==> config.mk <==
export PLATFORM = ihp-sg13g2
export DESIGN_NAME = shift_rotate_seq
export DESIGN_NICKNAME = d
export VERILOG_FILES = /design/src/rtl/shift_rotate_seq.sv
export SDC_FILE = /design/constraint.sdc
export NUM_CORES = 1
export LEC_CHECK = 0
export BUFFER_PORTS_ARGS = -buffer_cell sg13g2_buf_1
export CORE_ASPECT_RATIO = 1.75
export CORE_UTILIZATION = 57
export CTS_BUF_LIST = sg13g2_buf_2
export CTS_CLUSTER_DIAMETER = 60
export DETAILED_ROUTE_END_ITERATION = 10
export GPL_TIMING_DRIVEN = 1
export PLACE_DENSITY = 0.84
export SLEW_MARGIN = 10
export SYNTH_ARGS = -nofsm -noshare
export SYNTH_HDL_FRONTEND = slang
export SYNTH_SLANG_ARGS = --single-unit
==> constraint.sdc <==
create_clock -name clock -period 1.5 [get_ports clock]
set_input_delay 0.075 -clock clock [delete_from_list [all_inputs] [get_ports clock]]
set_output_delay 0.075 -clock clock [all_outputs]
set_load 0.005 [all_outputs]
==> src/rtl/shift_rotate_seq.sv <==
// Sequential shift/rotate engine: moves one bit per clock and reports the result and carry-out
// through a start/busy/done handshake.
module shift_rotate_seq #(
  parameter int WIDTH    = 32,
  parameter int CNT_BITS = 5
) (
  input  logic             clock,
  input  logic             clear,
  input  logic             start,
  input  logic [2:0]       op,
  input  logic [WIDTH-1:0] a,
  input  logic [WIDTH-1:0] b,
  input  logic             flush,
  output logic             busy,
  output logic             done,
  output logic [WIDTH-1:0] result,
  output logic             cout,
  output logic             err
);

  localparam logic [2:0] OP_SHL  = 3'd0;
  localparam logic [2:0] OP_SHR  = 3'd1;
  localparam logic [2:0] OP_SHRA = 3'd2;
  localparam logic [2:0] OP_ROL  = 3'd3;
  localparam logic [2:0] OP_ROR  = 3'd4;

  typedef enum logic [1:0] {S_IDLE, S_RUN, S_DONE} state_t;

  state_t              state_q;
  logic [WIDTH-1:0]    acc_q, acc_d;
  logic [CNT_BITS-1:0] cnt_q;
  logic [2:0]          op_q;
  logic                bit_out_d;
  logic                busy_q, done_q, cout_q, err_q;
  logic [WIDTH-1:0]    result_q;
  logic                op_illegal;
  logic                unused_b;

  assign op_illegal = (op > OP_ROR);
  assign unused_b   = ^b[WIDTH-1:CNT_BITS];

  // One-bit step of the latched op; bit_out_d is the bit leaving the accumulator.
  always_comb begin
    acc_d     = acc_q;
    bit_out_d = 1'b0;
    case (op_q)
      OP_SHL:  begin acc_d = {acc_q[WIDTH-2:0], 1'b0};         bit_out_d = acc_q[WIDTH-1]; end
      OP_SHR:  begin acc_d = {1'b0, acc_q[WIDTH-1:1]};         bit_out_d = acc_q[0];       end
      OP_SHRA: begin acc_d = {acc_q[WIDTH-1], acc_q[WIDTH-1:1]}; bit_out_d = acc_q[0];     end
      OP_ROL:  begin acc_d = {acc_q[WIDTH-2:0], acc_q[WIDTH-1]}; bit_out_d = acc_q[WIDTH-1]; end
      OP_ROR:  begin acc_d = {acc_q[0], acc_q[WIDTH-1:1]};     bit_out_d = acc_q[0];       end
      default: begin acc_d = acc_q;                            bit_out_d = 1'b0;           end
    endcase
  end

  always_ff @(posedge clock or negedge clear) begin
    if (!clear) begin
      state_q  <= S_IDLE;
      acc_q    <= '0;
      cnt_q    <= '0;
      op_q     <= '0;
      busy_q   <= 1'b0;
      done_q   <= 1'b0;
      result_q <= '0;
      cout_q   <= 1'b0;
      err_q    <= 1'b0;
    end else begin
      done_q <= 1'b0;
      case (state_q)
        S_IDLE: begin
          if (start && !flush) begin
            acc_q  <= a;
            cnt_q  <= b[CNT_BITS-1:0];
            op_q   <= op;
            busy_q <= 1'b1;
            // Zero count and illegal ops finish on the accepting edge with a unchanged.
            if (op_illegal || (b[CNT_BITS-1:0] == '0)) begin
              state_q  <= S_DONE;
              done_q   <= 1'b1;
              result_q <= a;
              cout_q   <= 1'b0;
              err_q    <= op_illegal;
            end else begin
              state_q <= S_RUN;
            end
          end
        end
        S_RUN: begin
          if (flush) begin
            state_q <= S_IDLE;
            busy_q  <= 1'b0;
          end else begin
            acc_q <= acc_d;
            cnt_q <= cnt_q - 1'b1;
            if (cnt_q == {{(CNT_BITS-1){1'b0}}, 1'b1}) begin
              state_q  <= S_DONE;
              done_q   <= 1'b1;
              result_q <= acc_d;
              cout_q   <= bit_out_d;
              err_q    <= 1'b0;
            end
          end
        end
        S_DONE: begin
          state_q <= S_IDLE;
          busy_q  <= 1'b0;
        end
        default: begin
          state_q <= S_IDLE;
          busy_q  <= 1'b0;
        end
      endcase
    end
  end

  assign busy   = busy_q;
  assign done   = done_q;
  assign result = result_q;
  assign cout   = cout_q;
  assign err    = err_q;

endmodule

[Word level (Yosys, flattened, before mapping)]
Index checks and enable logic that the tools add are counted.
Word-level totals
  bits of input ports: 71
  register bits: 78
  output and inout port bits: 36
Operators by class
  multiplexer cells: 36
  $lt $le $gt $ge: 1
  add/sub/neg operators: 1
  equal/unequal tests: 12
  reductions and logical operators: 14
Operators by type and width (number)
  $mux W32: 6
  $pmux W32 S5: 1
  $pmux W32 S2: 2
  $mux W1: 14
  $mux W5: 2
  $ne A2 B2 Y1 const B: 5
  $pmux W1 S2: 5
  $pmux W5 S2: 1
  $mux W2: 4
  $eq A3 B2 Y1 const B: 2
  $reduce_and A2 Y1: 3
  $eq A5 B1 Y1 const B: 1
  $logic_not A5 Y1: 1
  $reduce_and A5 Y1: 1
  $sub A5 B1 Y5 const B: 1
  $pmux W2 S2: 1
  $eq A3 B1 Y1 const B: 1
  $eq A3 B3 Y1 const B: 1
  $gt A3 B3 Y1 const B: 1
  $logic_not A3 Y1: 1
  $ne A3 B3 Y1 const B: 1
  $reduce_and A3 Y1: 1
  $reduce_or A3 Y1: 1
  $eq A2 B1 Y1 const B: 1
  other kinds (6): 6

[Logic depth before layout (Yosys ltp)]
Gate-level depths: netlist of run 1.
  depth in word-level cells: 6
  depth in mapped cells: 8
  mapped depth without buffers: 5

[Worst setup path after synthesis of run 1]
OpenSTA, ideal clock, no wires.
  kind: register -> register
  from: reg op_q[1]
  to: reg acc_q[15]
  cell stages (with the launch flop): 7
  arrival: 1.061 ns
  period minus slack after synthesis: 1.188 ns
  setup slack: 0.312 ns
  data required time: 1.374 ns
  cells stage by stage: dfrbpq_1 buf_8 xnor2_1 buf_8 mux2_1 a221oi_1 o21ai_1
On the way
  cells in the longest elaborated chain, start to end: 4
  elaborated cells on any way between the ends: 8
Ends and longest elaborated chain
  start, declared: RTL line 32  | logic [2:0] op_q;
  start signal, assigned: RTL line 74  | op_q <= op;
  $eq A3 B3 Y1 (tied with other cells): RTL line 46  | case (op_q)
  $pmux W32 S5 (*): RTL line 46
  $mux W32 (*): RTL line 89  | if (flush) begin
  $pmux W32 S2 (*): RTL line 69  | case (state_q)
  end signal, assigned: RTL line 59  | acc_q <= '0;
  end signal, assigned: RTL line 72  | acc_q <= a;
  end signal, assigned: RTL line 93  | acc_q <= acc_d;
  end, declared: RTL line 30  | logic [WIDTH-1:0] acc_q, acc_d;
Every way passes the cells marked *; elsewhere a longest branch is shown, timed or not. The select of a mux whose other input is x is not followed.
A chain may end at the register's enable or synchronous reset.

[Final worst setup path of run 1]
  from: in b[0]
  to: reg result_q[20], in the netlist result[20]
On the way
  cells in the longest elaborated chain, start to end: 4
Ends and longest elaborated chain
  start, declared: RTL line 12  | input logic [WIDTH-1:0] b,
  $logic_not A5 Y1: RTL line 77  | if (op_illegal || (b[CNT_BITS-1:0] == '0)) begin
  $logic_or A1 B1 Y1: RTL line 77
  $ne A2 B2 Y1 (no source line)
  $reduce_and A5 Y1 (no source line)
  end signal, assigned: RTL line 64  | result_q <= '0;
  end signal, assigned: RTL line 80  | result_q <= a;
  end signal, assigned: RTL line 98  | result_q <= acc_d;
  end, declared: RTL line 35  | logic [WIDTH-1:0] result_q;
No other way between the ends.

==> results of run 1 <==
worst reg2reg max path, delay by kind of cell (launching register included):
kind                      cells  stage delay (ns)
AOI/OAI and AO/OA             2             0.22
muxes                         1             0.19
buffers and inverters         4             0.49
DFF                           1             0.24
xor gates and xnor gates      1             0.12
worst min path at each step:
stage	start	endpoint	slack, ns	depth (start not counted)
2_1_floorplan	clear	acc_q[0]	0.17	0
3_3_place_gp	b[0]	cnt_q[0]	0.26	3
3_5_place_dp	result[12]	result[12]	0.28	2
4_1_cts	b[4]	cnt_q[4]	0.005	5
5_1_grt	a[19]	result[19]	0.01	4
6_report	a[3]	result[3]	0.06	4
cell type report:
| cell class | instances | area share |
|---|---|---|
| inverters | 8 | 0.004792 |
| clock inverters | 2 | 0.001198 |
| repair buffers | 163 | 0.1516 |
| multi-input cells | 319 | 0.4048 |
| flip-flops and latches | 78 | 0.4207 |
| clock buffers | 17 | 0.01697 |
cells by family (layout without fill, tap and decap cells):
logic type / after synthesis / after routing / synth area share
AND/OR/NAND/NOR: 96 / 96 / 0.09949
flip-flops: 78 / 78 / 0.4730
XOR/XNOR: 2 / 2 / 0.003593
buffers and inverters: 50 / 190 / 0.07186
AO/OA/AOI/OAI: 149 / 149 / 0.1904
multiplexers: 72 / 72 / 0.1617
layout by cell type (no fill, tap or decap):
master / n
or2_1: 2
a221oi_1: 31
nor4_1: 3
a22oi_1: 6
nor2_1: 7
mux2_1: 72
a21o_1: 2
buf_2: 32
buf_4: 4
nand2b_1: 2
nor3_1: 2
dfrbpq_2: 1
nand3_1: 1
xor2_1: 1
inv_1: 10
xnor2_1: 1
or4_1: 1
buf_1: 132
a21oi_1: 5
nand2_1: 40
nand2b_2: 1
nor2_2: 1
buf_8: 4
dfrbpq_1: 77
and2_1: 34
nor2b_1: 2
o21ai_1: 105
dlygate4sd3_1: 8
stage by stage:
step | instances | hold slack (ns) | total power [W] | utilization
CTS | 583 | 0.004701 | 0.006613 | 0.6534
global route | 587 | 0.01228 | 0.006951 | 0.6567
floorplan | 447 | 0.1720 | 0.005374 | -
detailed placement | 557 | 0.2822 | 0.005965 | 0.6332
finish | 587 | 0.05788 | 0.006608 | 0.6567
global placement | 557 | 0.2590 | 0.005846 | 0.6332
registers in the layout (all words and copies together) (netlist names):
register  flops
err           1
state_q       2
acc_q        32
op_q          3
busy          1
cnt_q         5
cout          1
done          1
result       32
routing by layer:
metal   track usage  vias to the layer above  wire [µm]
Metal1            -                     1967          -
Metal5            0                        -         10
Metal3       0.1235                      188       6058
Metal4     0.003798                        2       1040
Metal2       0.2901                     1853       9564
power by group through the flow:
| stage | combinational (W) | clock, W | sequential [W] |
|---|---|---|---|
| 2_1_floorplan | 0.00148 | 0 | 0.00390 |
| 5_1_grt | 0.00218 | 0.000757 | 0.00401 |
| 3_5_place_dp | 0.00196 | 0 | 0.00400 |
| 4_1_cts | 0.00198 | 0.000678 | 0.00395 |
| 3_3_place_gp | 0.00188 | 0 | 0.00397 |
| 6_report | 0.00200 | 0.000658 | 0.00395 |
timing repair:
| action | in CTS | in global routing |
|---|---|---|
| resized for setup | 0 | 2 |
| endpoints found under the hold margin | 8 | 1 |
| hold buffers | 7 | 1 |
| setup buffers | 0 | 3 |
| endpoints found under the setup margin | 0 | 18 |
==> results.cfg, run 1 <==
[status]
status = complete, but fails checks
violations = max-fanout violations

[sta]
tns_ns = 0
slew_headroom = 0.8453
drv_fanout = 1
finalSetupViolations = 0
tightestPinTransition_ns = 0.3880
hold_viol = 0
period_minus_slack_ns = 1.396
period_share = 0.9309
fmax_mhz = 716.1
grt_setup_unrepaired = false
skew_ns = 0.009707
slew_violations = 0
fin_ws_ns = 0.1036

[floorplan]
die_area_um2 = 24060
die_h_um = 192.5
die_w_um = 125
coreArea_um2 = 13840
pin_count = 107
nWellTaps = 0
rows = 41
initial_core_util = 0.5839

[cells_and_area]
register_area_um2 = 3823
design_area_um2 = 9087
syn2layout_area_growth_pct = 12.46
drive_above_1_share = 0.07325
antenna_cells = 0
fin_nets = 658
multi_input_area_um2 = 3678
fillCellCount = 685

[synth]
post_synth.cell_area_avg_um2 = 18.07
yosysTopAreaCell = dfrbpq_1
post_synth_num_cell_types = 27
ys_top_cells_by_area = dfrbpq_1, mux2_1, o21ai_1
synthTopCellsByCount = o21ai_1, dfrbpq_1, mux2_1, nand2_1, and2_1
ys_seq_area_frac = 0.4730
syn_inst = 447
synth_top_area_frac = 0.4730
syn_area_um2 = 8080
yosysMostFrequentCell = o21ai_1
ys.flop_type = dfrbpq_1
yosysWarnings = 1
syn_nets = 518
synth_seq_cells = 78

[grt]
grt_pass1_vias = 3958
grt_max_degree = 17
grtUsageTotal = 0.09850
grt_pass1_wl_um = 26240
grt-ovfl-total = 0
antenna_found_initial = 0

[clocking]
path_clk_slew_ns = 0.06
cts_buffers = 17
htreeDepth = 4
insertion_delay_ns = 0.33
tritoncts = built
clockBufferDepth = 2
cts_root_buf = buf_2
clock-sinks = 78

[power_and_ir_drop]
p_int_w = 0.004915
cellPowerDensity_nw_per_um2 = 727.2
p_clk_frac = 0.100
swShare = 0.2562
p_sw_w = 0.001693
p_leak_nw = 350.6
combPwrFrac = 0.302
seqPwrFrac = 0.598
ir_worst_vdd_uv = 5159

[drt]
wl_per_cell_um = 28.40
drt-pass1-iter-count = 5
drc_errors = 0
drt-initial-drc-count = 355
routed_wl_um = 16670
viasPerCell = 6.831
postRouteAntennaNets = 0
vias = 4010

[placed_design]
place_hpwl_um = 13270
placed_area_um2 = 8762
pre_cts_ws_ns = 0.06070
gp_congestion = 0.5064
io_buffers = 79

[worst_setup_path]
path_depth = 9
cp_top_family = buffers and inverters
startpoint_type = input port
cpPeakStageDelay_ns = 0.36
crit_type = input port to register
slowest_stage = dlygate4sd3_1
rr_worst_depth = 8
endpoint = result[20]
timing.rr.start = op_q[1]
rrSetupSlack_ns = 0.13
path_buf_inv = 4
reg2reg_to = acc_q[22]
cp_max_fo = 8
crit_arrival_ns = 1.59
crit_chain = dlygate4sd3_1 -> buf_1 -> or4_1 -> o21ai_1 -> a22oi_1 -> buf_2 -> buf_1 -> o21ai_1 -> o21ai_1
cp-end-kind = register
critical_path.startpoint = b[0]
crit_required_ns = 1.70
crit_path_frequent_cell = o21ai_1

[run]
maxCapViolations = 0

[hold_path]
hold_path.class = input port to register
(Power assumes the default switching activity.)
==> run 2: changes to the inputs <==
--- a/config.mk
+++ b/config.mk
@@ -6,13 +6,15 @@
 export NUM_CORES = 1
 export LEC_CHECK = 0
 export BUFFER_PORTS_ARGS = -buffer_cell sg13g2_buf_1
+export CELL_PAD_IN_SITES_DETAIL_PLACEMENT = 0
+export CELL_PAD_IN_SITES_GLOBAL_PLACEMENT = 1
 export CORE_ASPECT_RATIO = 1.75
-export CORE_UTILIZATION = 57
+export CORE_UTILIZATION = 45
 export CTS_BUF_LIST = sg13g2_buf_2
 export CTS_CLUSTER_DIAMETER = 60
 export DETAILED_ROUTE_END_ITERATION = 10
 export GPL_TIMING_DRIVEN = 1
-export PLACE_DENSITY = 0.84
+export PLACE_DENSITY_LB_ADDON = 0.1
 export SLEW_MARGIN = 10
 export SYNTH_ARGS = -nofsm -noshare
 export SYNTH_HDL_FRONTEND = slang
==> results.cfg, run 2 (same netlist as run 1, synthesis figures left out) <==
[drt]
wl_per_cell_um = 29.35
vias = 3829
drt-initial-drc-count = 206
drt-pass1-iter-count = 4
routed_wl_um = 17290
postRouteAntennaNets = 0
viasPerCell = 6.501
drc_errors = 0

[worst_setup_path]
cp-end-kind = register
startpoint_type = register
crit_arrival_ns = 1.55
cp_max_fo = 8
timing.rr.start = state_q[0]
rr_worst_depth = 6
reg2reg_to = result[20]
crit_required_ns = 1.70
crit_type = register to register
rrSetupSlack_ns = 0.15

[sta]
slew_headroom = 0.8856
period_share = 0.8977
period_minus_slack_ns = 1.347
finalSetupViolations = 0
tns_ns = 0
hold_viol = 0
skew_ns = 0.009075
tightestPinTransition_ns = 0.2869
grt_setup_unrepaired = false
fin_ws_ns = 0.1535
slew_violations = 0
fmax_mhz = 742.7
drv_fanout = 1

[run]
maxCapViolations = 0

[cells_and_area]
drive_above_1_share = 0.06112
fillCellCount = 1043
register_area_um2 = 3821
syn2layout_area_growth_pct = 12.24
multi_input_area_um2 = 3678
antenna_cells = 0
final_cell_mix = buf_1, o21ai_1, dfrbpq_1
fin_util = 0.5174
fin_nets = 660
finalNonFillerCells = 589
final_common_cell = buf_1

[floorplan]
initial_core_util = 0.4610
pin_count = 107
rows = 46
nWellTaps = 0
die_w_um = 136.3
die_area_um2 = 28930
coreArea_um2 = 17530
die_h_um = 212.3

[grt]
antenna_found_initial = 0
grt_pass1_wl_um = 26570
grt_max_degree = 17
grt-ovfl-total = 0
grt_pass1_vias = 3969
grtUsageTotal = 0.08263

[hold_path]
hold_end = cnt_q[4]
min_path_cells = 5
hold_path.class = input port to register
hp-start = b[4]

[placed_design]
place_inst = 562
io_buffers = 79
place_hpwl_um = 13330
pre_cts_ws_ns = 0.1842
gp_congestion = 0.5187

[power_and_ir_drop]
cellPowerDensity_nw_per_um2 = 728.7
total_power_w = 0.006608
p_leak_nw = 568.4
ir_worst_vdd_uv = 7885

[clocking]
insertion_delay_ns = 0.34
clockBufferDepth = 2
htreeDepth = 4
cts_buffers = 17
path_clk_slew_ns = 0.07
tritoncts = built
cts_root_buf = buf_2
post_cts_resized = 0
clock-sinks = 78

[status]
violations = max-fanout violations
status = complete, but fails checks
## run 2: timing repair
| item | 4_1_cts | 5_1_grt |
|---|---|---|
| setup buffers | 0 | 0 |
| hold buffers | 7 | 1 |
| hold endpoints to repair | 8 | 1 |
## run 2: worst max-delay path by stage
stage          cells past startpoint         end  slack [ns]        from
2_1_floorplan                      6   acc_q[15]        0.31     op_q[1]
3_3_place_gp                       6   acc_q[16]        0.20     op_q[1]
3_5_place_dp                       6   acc_q[16]        0.18     op_q[0]
4_1_cts                            6   acc_q[18]        0.14  state_q[0]
5_1_grt                            7   result[8]        0.03    cnt_q[1]
6_report                           6  result[20]        0.15  state_q[0]
## run 2: stage by stage
stage	area (µm²)	hold slack, ns
2_1_floorplan	8080	0.1720
3_3_place_gp	8773	0.2608
3_5_place_dp	8773	0.2619
4_1_cts	9052	0.004689
5_1_grt	9068	0.01300
6_report	9068	0.02654
## run 2: worst max-delay path, cell delays in order, from the launching register on
cell and delay [ns]:
dfrbpq_1 0.25, nand2b_1 0.13, nor2_1 0.11, buf_1 0.20
buf_1 0.22, a221oi_1 0.18, o21ai_1 0.12
## run 2: power by group
part           switching [W]  internal [W]
combinational       0.000912       0.00108
sequential          0.000328       0.00361
clock               0.000455      0.000225
## run 2: metal layers
layer | up-vias | wire length (µm) | track usage
Metal1 | 1966 | - | -
Metal2 | 1809 | 9682 | 0.2164
Metal3 | 54 | 7225 | 0.1211
Metal4 | 0 | 377 | 0.002024
Metal5 | - | 0 | 0
## run 2: layout make-up
type | instances | area share
clock inverters | 2 | 0.001200
inverters | 8 | 0.004802
flip-flops and latches | 78 | 0.4214
repair buffers | 165 | 0.1501
clock buffers | 17 | 0.01701
multi-input cells | 319 | 0.4056
